### config.mk
export PLATFORM = asap7
export DESIGN_NAME = ex_stage
export DESIGN_NICKNAME = d
export VERILOG_FILES = /design/src/rtl/types.sv /design/src/rtl/fw_unit.sv /design/src/rtl/ex_stage.sv
export SDC_FILE = /design/constraint.sdc
export NUM_CORES = 1
export LEC_CHECK = 0
export BUFFER_PORTS_ARGS = -buffer_cell BUFx3_ASAP7_75t_R
export CAP_MARGIN = 25
export CELL_PAD_IN_SITES_DETAIL_PLACEMENT = 1
export CELL_PAD_IN_SITES_GLOBAL_PLACEMENT = 1
export CORE_ASPECT_RATIO = 1.4
export CORE_UTILIZATION = 49
export CORNER = BC
export CTS_CLUSTER_SIZE = 40
export DETAILED_ROUTE_END_ITERATION = 10
export HOLD_SLACK_MARGIN = 5.0
export PLACE_DENSITY_LB_ADDON = 0.3
export SLEW_MARGIN = 10
export SYNTH_ARGS = -nofsm -noshare
export SYNTH_HDL_FRONTEND = slang
export SYNTH_SLANG_ARGS = --single-unit
### constraint.sdc
# times in ps, capacitances in fF
create_clock -name clk -period 680 [get_ports clk]
set_input_delay 34 -clock clk [delete_from_list [all_inputs] [get_ports clk]]
set_output_delay 34 -clock clk [all_outputs]
set_load 5 [all_outputs]
### src/rtl/types.sv
// ============================================================================
// types : shared widths, selects and pipeline bundles for the core
// Revision 1.0
// ============================================================================
`default_nettype none

package types;

  typedef logic [31:0] u32_t;
  typedef logic [4:0]  regaddr_t;

  localparam regaddr_t REG_ZERO = 5'd0;

  // 2'b11 is not named; consumers treat it as SEL_ZERO.
  typedef enum logic [1:0] {
    SEL_ZERO   = 2'b00,
    SEL_IA_IMM = 2'b01,
    SEL_REG    = 2'b10
  } sel_t;

  typedef enum logic [1:0] {
    FW_SEL_ID_EX  = 2'b00,
    FW_SEL_EX_MEM = 2'b01,
    FW_SEL_MEM_WB = 2'b10
  } fw_sel_t;

  typedef struct packed {
    u32_t       ia_plus_4;
    u32_t       imm;
    logic [1:0] shift;
    sel_t       a_sel;
    sel_t       b_sel;
    regaddr_t   ra_addr;
    regaddr_t   rb_addr;
    regaddr_t   rd_addr;
    u32_t       ra_data;
    u32_t       rb_data;
  } ex_params_t;

  typedef struct packed {
    u32_t     ia_plus_4;
    u32_t     result;
    u32_t     store_data;
    regaddr_t rd_addr;
  } mem_params_t;

endpackage

`default_nettype wire

### src/rtl/fw_unit.sv
// ============================================================================
// fw_unit : operand forwarding select for one register source
// Revision 1.0
// ============================================================================
`default_nettype none

module fw_unit
  import types::*;
(
  input  regaddr_t addr,
  input  logic     exmem_valid,
  input  regaddr_t exmem_rd_addr,
  input  logic     wb_valid,
  input  regaddr_t wb_rd_addr,
  output fw_sel_t  sel
);

  // r0 is hard-wired, so it never takes a forwarded value.
  always_comb begin
    sel = FW_SEL_ID_EX;
    if (addr != REG_ZERO) begin
      if (exmem_valid && (exmem_rd_addr == addr)) begin
        sel = FW_SEL_EX_MEM;
      end else if (wb_valid && (wb_rd_addr == addr)) begin
        sel = FW_SEL_MEM_WB;
      end
    end
  end

endmodule

`default_nettype wire

### src/rtl/ex_stage.sv
// ============================================================================
// ex_stage : ID/EX register, operand forwarding, adder and EX/MEM register
// Revision 1.0
// ============================================================================
`default_nettype none

module ex_stage
  import types::*;
(
  input  logic        clk,
  input  logic        rst_n,
  input  logic        in_valid,
  output logic        in_ready,
  input  ex_params_t  in_params,
  input  logic        flush,
  input  logic        wb_valid,
  input  regaddr_t    wb_rd_addr,
  input  u32_t        wb_data,
  output logic        out_valid,
  input  logic        out_ready,
  output mem_params_t out_params
);

  logic       idex_valid;
  ex_params_t idex;
  logic       advance;
  fw_sel_t    ra_sel;
  fw_sel_t    rb_sel;
  u32_t       ra_fwd;
  u32_t       rb_fwd;
  u32_t       op_a;
  u32_t       op_b;
  u32_t       result;

  assign advance  = idex_valid && (!out_valid || out_ready);
  assign in_ready = !idex_valid || advance;

  fw_unit u_fw_ra (
    .addr          (idex.ra_addr),
    .exmem_valid   (out_valid),
    .exmem_rd_addr (out_params.rd_addr),
    .wb_valid      (wb_valid),
    .wb_rd_addr    (wb_rd_addr),
    .sel           (ra_sel)
  );

  fw_unit u_fw_rb (
    .addr          (idex.rb_addr),
    .exmem_valid   (out_valid),
    .exmem_rd_addr (out_params.rd_addr),
    .wb_valid      (wb_valid),
    .wb_rd_addr    (wb_rd_addr),
    .sel           (rb_sel)
  );

  always_comb begin
    ra_fwd = idex.ra_data;
    rb_fwd = idex.rb_data;
    case (ra_sel)
      FW_SEL_EX_MEM: ra_fwd = out_params.result;
      FW_SEL_MEM_WB: ra_fwd = wb_data;
      default:       ra_fwd = idex.ra_data;
    endcase
    case (rb_sel)
      FW_SEL_EX_MEM: rb_fwd = out_params.result;
      FW_SEL_MEM_WB: rb_fwd = wb_data;
      default:       rb_fwd = idex.rb_data;
    endcase
  end

  always_comb begin
    op_a = '0;
    op_b = '0;
    case (idex.a_sel)
      SEL_IA_IMM: op_a = idex.ia_plus_4;
      SEL_REG:    op_a = ra_fwd;
      default:    op_a = '0;
    endcase
    case (idex.b_sel)
      SEL_IA_IMM: op_b = idex.imm << {idex.shift, 3'b000};
      SEL_REG:    op_b = rb_fwd;
      default:    op_b = '0;
    endcase
  end

  assign result = op_a + op_b;

  always_ff @(posedge clk) begin
    if (!rst_n) begin
      idex_valid <= 1'b0;
      idex       <= '0;
      out_valid  <= 1'b0;
      out_params <= '0;
    end else if (flush) begin
      idex_valid <= 1'b0;
      out_valid  <= 1'b0;
    end else begin
      if (advance) begin
        out_params.ia_plus_4  <= idex.ia_plus_4;
        out_params.result     <= result;
        out_params.store_data <= rb_fwd;
        out_params.rd_addr    <= idex.rd_addr;
        out_valid             <= 1'b1;
      end else if (out_ready) begin
        out_valid <= 1'b0;
      end

      if (in_valid && in_ready) begin
        idex       <= in_params;
        idex_valid <= 1'b1;
      end else if (advance) begin
        idex_valid <= 1'b0;
      end else if (idex_valid) begin
        // Stalled: capture a retiring writer before MEM/WB moves on.
        if (ra_sel == FW_SEL_MEM_WB) idex.ra_data <= wb_data;
        if (rb_sel == FW_SEL_MEM_WB) idex.rb_data <= wb_data;
      end
    end
  end

endmodule

`default_nettype wire
# == Word-level counts from Yosys, hierarchy flattened ==
# Cells that the tools add are included.
# totals
reg_bits,252
input_bits,192
output_inout_bits,103
elab_cells,74
# classes
addsub,1
eq_ne,13
shift,1
n_mux,19
bitwise_logic,2
n_reduce_logical,22
# op_table
operator,n
32-bit case mux with 2 select lines,4
64-bit 2-to-1 mux,3
32-bit 2-to-1 mux,2
32-bit adder,1
32-bit by 5-bit << shifter with 32-bit output,1
5-bit equality test,4
2-bit 2-to-1 mux,6
2-bit nonzero test,5
5-bit nonzero test,2
"2-bit by 1-bit equality test with 1-bit output, second input constant",4
"2-bit equality test, second input constant",4
4-bit AND reduction,2
1-bit logical AND,6
1-bit 2-to-1 mux,4
2-bit AND reduction,2
1-bit logical NOT,2
1-bit logical OR,2
"2-bit by 1-bit != test with 1-bit output, second input constant",1
1-bit inverter,2
2-bit OR reduction,1

# == Logic depth before layout (Yosys ltp) ==
# Gate-level depths: netlist (run 1).
# logic_depth
depth_word,10
depth_mapped,18
ltp_nobuf,16

# == Modules after synthesis ==
# A second synthesis (run 1) with hierarchy kept.
# hier_totals
cells_unflattened,2042
hier_area_um2,247.656
# by_module_without_submodules
mod,n_inst,cells_each,area_each_um2
ex_stage,1,2002,242.815
fw_unit,2,20,2.420

# == Worst setup path after synthesis (run 1) ==
# No wires, ideal clock.
# synth_timing
path_kind,register to register
from,register out_params[2] (netlist name)
to,register out_params[55] (netlist name)
setup_ps,15.0
arrival_ps,383.5
setup_slack_ps,281.5
stages_incl_launch_ff,19
n_path_buf,2
path_cell_list,DFFHQNx1 > INVx3 > OA222x2 > AND3x4 > BUFx6f > AND2x4 > BUFx3 > OR3x1 > AO32x1 > AND2x2 > FAx1 > INVx1 > MAJx2 > AOI21x1 > OA211x2 > OA31x2 > OA21x2 > AND4x1 > OR3x1
# synth_between
elab_chain_cells,8
# synth_rtl
element,line,text
from (decl),ex_stage.sv:21,output mem_params_t out_params
5-bit equality test,fw_unit.sv:22,if (exmem_valid && (exmem_rd_addr == addr)) begin
1-bit logical AND,fw_unit.sv:22,
2-bit 2-to-1 mux,fw_unit.sv:22,
2-bit 2-to-1 mux,fw_unit.sv:21,if (addr != REG_ZERO) begin
"2-bit equality test, or another cell as far along",ex_stage.sv:59,case (ra_sel)
32-bit case mux with 2 select lines (on tied branches),"ex_stage.sv:59, ex_stage.sv:64",
32-bit case mux with 2 select lines (on tied branches),"ex_stage.sv:74, ex_stage.sv:79",
32-bit adder *,ex_stage.sv:86,assign result = op_a + op_b;
# Mark *: on every way between the ends. The rest lies on a longest branch, timed or not.
# A chain may end at the register's enable or synchronous reset.

# == Worst setup path after layout (run 1) ==
# layout_timing
from,register idex[77] (netlist name)
to,register out_params[63] (netlist name)
# layout_between
elab_chain_cells,9
# layout_rtl
element,line,text
from (decl),ex_stage.sv:25,ex_params_t idex;
from (signal assigned),ex_stage.sv:109,idex <= in_params;
5-bit equality test,fw_unit.sv:24,end else if (wb_valid && (wb_rd_addr == addr)) begin
1-bit logical AND,fw_unit.sv:24,
2-bit 2-to-1 mux,fw_unit.sv:24,
2-bit 2-to-1 mux,fw_unit.sv:22,
2-bit 2-to-1 mux *,fw_unit.sv:21,
2-bit equality test or 2-bit by 1-bit equality test with 1-bit output (tied branches),ex_stage.sv:59,
32-bit case mux with 2 select lines *,ex_stage.sv:59,
32-bit case mux with 2 select lines *,ex_stage.sv:74,case (idex.a_sel)
32-bit adder *,ex_stage.sv:86,
# Marks and branches as above.

==> key figures, run 1 <==
Final layout
  • Filler instances: 3,594
  • Antenna fix cells: 0
  • NumNets Final: 2,522
  • Share of cells above drive strength 1: 48.6%
  • Synthesis-to-finish area growth: 19.0%

Die
  • Die Y: 27.9 µm
  • Initial Utilization: 49.6%
  • Die width: 20.5 µm
  • Row Count: 95
  • CORE AREA: 474 µm²
  • Die ar.: 572 µm²
  • I/O pins: 295

Clock network
  • Clock buffer depth: 3
  • CTS Hold Bufs: 237
  • Worst-path clk slew: 17 ps
  • Root buf cell: BUFx8
  • CTS Sinks: 252
  • Worst-Skew Late Latency: 66 ps
  • CTS tree: built
  • Post-CTS Setup Bufs: 0
  • CTS H-Tree Depth: 1
  • Post_cts resized: 0
  • CTS Buf Count: 14

Critical path
  • Setup Crit Path Kind: reg -> reg
  • Maximum fanout along the worst path: 28
  • Data required, critical path: 737 ps
  • RR Endpoint: out_params[63]
  • R2r startpoint: idex[77]
  • Worst EP arrival: 582 ps
  • Worst setup SP type: flop
  • R2R Setup Slk: 155 ps
  • Worst Reg-to-Reg Cells: 16
  • Crit end category: flop

Outcome
  • Violated checks: slew limit
  • Status: finished, violations left

Run
  • Max_cap viols: 0

Synthesis
  • Synthesized net count: 2,109
  • Synth unique cells: 46
  • Most common cell in the netlist: OA211x2
  • Synthesized cell area: 235 µm²
  • Cell count after synthesis: 1,916
  • Ys flop type: DFFHQNx1
  • Top cell type's share of synthesized area: 31.3%
  • Seq/Total Area, Yosys: 31.3%
  • Post-synth top cells: 274 x OA211x2, 252 x DFFHQNx1, 226 x AO21x1
  • Post-synth top area cell: DFFHQNx1
  • Synth area leaders: DFFHQNx1 31%, OA211x2 14%, AO21x1 8.4%
  • Synthesized area per cell: 0.123 µm²
  • Post-synth ARST share: 0%
  • #FFs+latches synth: 252
  • Warnings, synthesis: 1

STA
  • Final setup violation count: 0
  • Final hold viol count: 0
  • Fmax: 1.91 GHz
  • Setup ws final: 155 ps
  • Ratio of final minimum period to clock period: 77.2%
  • Worst-margin pin slew: 336 ps
  • Final setup TNS: 0 ps
  • Min Tclk post-route: 525 ps
  • Slew HR: -5.01%
  • Unrepaired setup endpoints after global routing: false
  • Slew Viols, Final: 25
  • Max Clock Skew: 6.83 ps

Drt
  • Remaining antenna violation count after routing: 0
  • Via Count: 21.2k
  • Avg Vias per Cell: 8.39
  • DRT Pass-1 Iters: 6
  • WL final: 7990 µm
  • Initial DRC count: 630
  • WL/cell: 3.16 µm
  • DRC: 0

Placed design
  • Hpwl dp: 5630 µm
  • Final GP Congestion: 0.618
  • Pre-CTS WS: 170 ps
  • Port Buf Inserts: 294

Hold path
  • Worst hold start: out_ready
  • Worst hold path type: in -> reg
  • Hold Path Depth: 4
  • Hold EP: out_valid

Global routing
  • Total global routing overflow: 0
  • Overall routing resource usage: 16.4%
  • Vias in the first global route: 19.5k
  • Pin count of the biggest net entering global routing: 117
  • Global-route wire length before repair: 11,600 µm

Pwr
  • PD cells: 5010 nW/µm²
  • IR drop worst, VDD: 0.00217 V
  • Pleak: 189 nW
[state kept, by name, indices dropped and copies added, names as in the netlist]
signal and cells:
idex_valid 1, out_valid 1, out_params 101, idex 149
[kinds of logic after synthesis]
group           after synthesis  synth area share, %
xor+xnor                     65                 4.44
fa+ha+maj                    19                 1.09
buf+inv                     377                 9.12
flops                       252                 31.3
compound gates              751                 36.6
simple gates                452                 17.5
[worst max-delay path, stage by stage, from the launching register on]
cell and delay [ps]:
DFFHQNx1 52, XNOR2x2 31, NAND2x1 14, OR3x1 56, NOR2x1 92, AO221x1 39
OAI22x1 17, AND2x2 19, FAx1 17, INVx1 10, MAJx2 18, AOI21x1 12
OA211x2 27, OA31x2 24, OAI21x1 20, XOR2x2 29, OA21x2 15
[how the worst max path moves through the flow]
stage,to,slack (ps),depth (start not counted),startpoint
finish,out_params[63],155,16,idex[77]
global placement,out_params[63],182,16,idex[77]
CTS,out_params[63],174,16,idex[77]
global route,out_params[63],145,16,idex[77]
detailed placement,out_params[63],170,16,idex[77]
floorplan,out_params[55],281,18,out_params[2]
[stage by stage]
step	instances	instance area, µm²	power (W)	hold slack [ps]	util, %
after floorplan	1916	235	0.000891	39.0	-
after global placement	2262	256	0.000970	40.9	54.1
after detailed placement	2266	257	0.000974	41.1	54.3
after CTS	2526	280	0.00139	7.12	59.0
after global routing	2526	280	0.00143	7.05	59.0
final	2526	280	0.00140	9.64	59.0
[metal layers]
metal	track usage (%)	routed length, µm	up-vias
M3	34.9	3990	1671
M5	4.95	386	4
M4	4.21	895	222
M1	-	-	7659
M6	0	3	0
M2	35.4	2710	11600
M7	0	0	-
[area by class of cell]
type	count	area (µm²)	share of cell area, %
tap	190	5.54	1.98
timing repair buffer	546	45.0	16.1
sequential	252	73.5	26.3
multi-input combinational	1287	140	50.1
clock inverter	4	0.612	0.219
clock buffer	19	4.75	1.70
inverter	228	10.1	3.60
[power by group]
part           leakage (nW)  switching, W  internal [W]
combinational           143      0.000180      0.000191
clock                  4.94      0.000208      0.000197
sequential             41.0     0.0000296      0.000596
[cells in the final DEF, fill, tap and decap left out, types with 8 or more instances in the layout]
master / count
AO221x1: 32
OR3x1: 41
BUFx16f: 13
OA22x2: 11
OA31x2: 8
BUFx3: 302
AO21x1: 226
OA211x2: 274
NAND2x1: 179
BUFx2: 239
AOI211x1: 16
OAI22x1: 32
OA21x2: 54
XNOR2x2: 25
OAI21x1: 20
AOI21x1: 14
INVx1: 223
XOR2x2: 39
OR2x2: 24
AND4x1: 25
NOR2x1: 11
OR4x1: 8
AOI22x1: 21
AND3x1: 48
AO32x1: 25
DFFHQNx1: 252
MAJx2: 18
AND2x2: 94
(Power assumes the default switching activity.)
==> run 2, diff against run 1 <==
- ABC_AREA: default -> 1
- CORE_UTILIZATION: 49 -> 46
- clock period: 680 -> 490 ps (I/O delays scaled with it)
==> run 2 against run 1 <==
The run now ends clean. Synthesized area grew 19%. Final cell count increased by 24%. Sequential power increased by 37%. Register-to-register slack got worse by 110 ps. Die area rose by 25%. Routed wire length grew 15%. Maximum frequency is 18% higher. Clock power grew 55%. Clock-buffer cell count increased by 2. Global-route usage decreased by 1.3 points. Final area increased by 17%. Largest power group unchanged.
==> key figures, run 2 <==
Drt
  • Remaining antenna violation count after routing: 0
  • WL/cell: 2.93 µm
  • WL M3: 5060 µm
  • DRT Pass-1 Iters: 4
  • DRC: 0
  • WL M4: 730 µm
  • M2 wire length: 2920 µm
  • Initial DRC count: 531
  • WL final: 9160 µm
  • Avg Vias per Cell: 7.46
  • Via Count: 23.3k

Die
  • Die Y: 31.2 µm
  • Row Count: 107
  • Initial Utilization: 46.6%
  • Die width: 22.9 µm
  • CORE AREA: 601 µm²
  • Die ar.: 713 µm²
  • I/O pins: 295

Final layout
  • NumNets Final: 3,095
  • Top flop regs: idex: 149 flops, out_params: 101 flops
  • Most common cell after layout, fill and taps aside: INVx1
  • Share of cells above drive strength 1: 40.6%
  • Antenna fix cells: 0
  • Largest Register: idex
  • Most frequent cells in the layout: 446 x INVx1, 357 x NAND2x1, 324 x BUFx3
  • Filler instances: 4,519
  • Core Util, Final: 54.5%
  • Max FFs per register: 149
  • Synthesis-to-finish area growth: 16.9%

Clock network
  • Worst-path clk slew: 14 ps
  • CTS Sinks: 252
  • Worst-Skew Late Latency: 66 ps
  • Clock buffer depth: 3
  • Post_cts resized: 0
  • Post-CTS Setup Bufs: 0
  • CTS tree: built
  • Root buf cell: BUFx8
  • CTS H-Tree Depth: 1
  • CTS Hold Bufs: 241
  • CTS Buf Count: 15

Synthesis
  • Post-synth top cells: 447 x INVx1, 357 x NAND2x1, 252 x DFFHQNx1
  • Synthesized area per cell: 0.114 µm²
  • Largest family of logic cells by synthesized area: simple AND/OR/NAND/NOR gates
  • Synth unique cells: 36
  • Top cell type's share of synthesized area: 26.2%
  • Synthesized cell area: 280 µm²
  • Synthesized net count: 2,660
  • Simple-gate portion of the synthesized area: 29.9%
  • Warnings, synthesis: 1
  • Post-synth ARST share: 0%
  • Post-synth top area cell: DFFHQNx1
  • Seq/Total Area, Yosys: 26.2%
  • XOR/XNOR Fraction of Synth Area: 5.58%
  • Synth area leaders: DFFHQNx1 26%, NAND2x1 11%, INVx1 7.0%
  • Most common cell in the netlist: INVx1
  • Compound-gate portion of the synthesized area: 26.7%
  • Adder-cell area share of the yosys netlist: 0.120%
  • Cell count after synthesis: 2,467
  • #FFs+latches synth: 252
  • Ys flop type: DFFHQNx1

Critical path
  • CP peak stage delay: 55 ps
  • Critical-path top delay cell: DFFHQNx1
  • Worst EP arrival: 497 ps
  • Setup Crit Path Kind: reg -> reg
  • CP Cell Sequence: XOR2x2, NOR2x2, NAND2x2, NOR2x2, NAND2x2, NAND2x2, BUFx6f, NOR2x2, OAI21x1, NAND2x1, XNOR2x2, NOR2x1, NAND2x1, NOR2x1, NAND2x1, AOI21x1, NOR2x1, AOI21x1, AOI21x1
  • Worst setup SP type: flop
  • Maximum fanout along the worst path: 15
  • Data required, critical path: 543 ps
  • Crit end category: flop

Pwr
  • Switching power: 0.000617 W
  • Pleak: 222 nW
  • Logic pwr share: 27.1%
  • Total power draw: 0.00204 W
  • Part of the power in registers: 42.2%
  • Int Power: 0.00142 W
  • IR drop worst, VDD: 0.00398 V
  • Clock power share: 30.7%
  • PD cells: 6220 nW/µm²
  • Switching Fraction: 30.3%

Hold path
  • Worst hold path type: in -> reg

STA
  • Final setup violation count: 0
  • Final hold viol count: 0
  • Ratio of final minimum period to clock period: 90.7%
  • Min Tclk post-route: 444 ps
  • Fmax: 2.25 GHz
  • Slew HR: 21.6%
  • Unrepaired setup endpoints after global routing: false
  • Max Clock Skew: 5.87 ps
  • Slew Viols, Final: 0
  • Final setup TNS: 0 ps
  • Worst-margin pin slew: 251 ps

Placed design
  • Port Buf Inserts: 294
  • Hpwl dp: 7060 µm
  • Final GP Congestion: 0.652

Global routing
  • Total global routing overflow: 0
  • Pin count of the biggest net entering global routing: 78
  • Vias in the first global route: 22.5k
  • Overall routing resource usage: 15.1%
  • Global-route wire length before repair: 13,300 µm

Outcome
  • Status: finished clean

Run
  • Max_cap viols: 0
## run 2: cell count changes in the layout (fill, tap and decap cells not counted), moves of 28 or more
| cell | before | now |
|---|---|---|
| INVx1 | 223 | 446 |
| NAND2x1 | 179 | 357 |
| AO21x1 | 226 | 65 |
| NOR2x1 | 11 | 152 |
| OA21x2 | 54 | 188 |
| OAI21x1 | 20 | 134 |
| OA211x2 | 274 | 162 |
| OR4x1 | 8 | 97 |
| AOI21x1 | 14 | 98 |
| AND2x2 | 94 | 45 |
| OR3x1 | 41 | 0 |
| NOR2x2 | 0 | 40 |
| NAND3x1 | 5 | 37 |
| NAND2x2 | 2 | 30 |
## run 2: final cells by class
class / instances / area (µm²) / area share, %
multi-input cells: 1608 / 175 / 53.3
flip-flops and latches: 252 / 73.5 / 22.4
repair buffers: 575 / 47.2 / 14.4
inverters: 450 / 19.7 / 6.03
well taps: 214 / 6.24 / 1.91
clock buffers: 21 / 5.66 / 1.73
clock inverters: 3 / 0.525 / 0.160
## run 2: per-layer routing
layer	up-vias	track usage (%)
M7	-	0
M2	12900	28.8
M1	8825	-
M4	233	3.20
M5	2	4.63
M6	0	0
M3	1325	35.7
## run 2: final timing paths
check / cells after the start / slack (ps) / from / to
hold / removal: 4 / 9 / in_params[89] / idex[89]
hold reg to reg: 2 / 46 / out_params[62] / out_params[62]
setup reg to reg: 19 / 46 / idex[69] / out_params[67]
setup / recovery: 19 / 46 / idex[69] / out_params[67]
## run 2: power by group through the flow
| stage | Sequential, W | Combinational, W | Clock [W] |
|---|---|---|---|
| CTS | 0.000860 | 0.000545 | 0.000625 |
| global route | 0.000860 | 0.000568 | 0.000647 |
| global placement | 0.000883 | 0.000496 | 0 |
| finish | 0.000859 | 0.000551 | 0.000626 |
| detailed placement | 0.000884 | 0.000500 | 0 |
| floorplan | 0.000875 | 0.000390 | 0 |
## run 2: cell families (layout without fill, tap and decap cells)
kind of cell / after synthesis / after routing
AND/OR/NAND/NOR: 834 / 834
AO/OA/AOI/OAI: 675 / 675
buffers and inverters: 607 / 1049
flip-flops: 252 / 252
XOR/XNOR: 97 / 97
adder cells (fa/ha/maj): 2 / 2
## run 2: worst max-delay path: cells and delay by family (launching register included)
kind / cells / cell delay (ps)
DFF: 1 / 55
xor gates and xnor gates: 2 / 65
and+or+nand+nor: 12 / 218
buffers and inverters: 1 / 28
AOI/OAI and AO/OA: 4 / 42
## run 2: through the flow
step	worst slack [ps]	hold WS, ps	area, µm²	instances
final	45.8	9.04	328	3123
after global routing	31.8	6.59	328	3123
after CTS	51.2	5.04	327	3121
after detailed placement	53.7	46.3	304	2856
after global placement	59.5	45.5	304	2856
after floorplan	89.2	32.6	280	2467
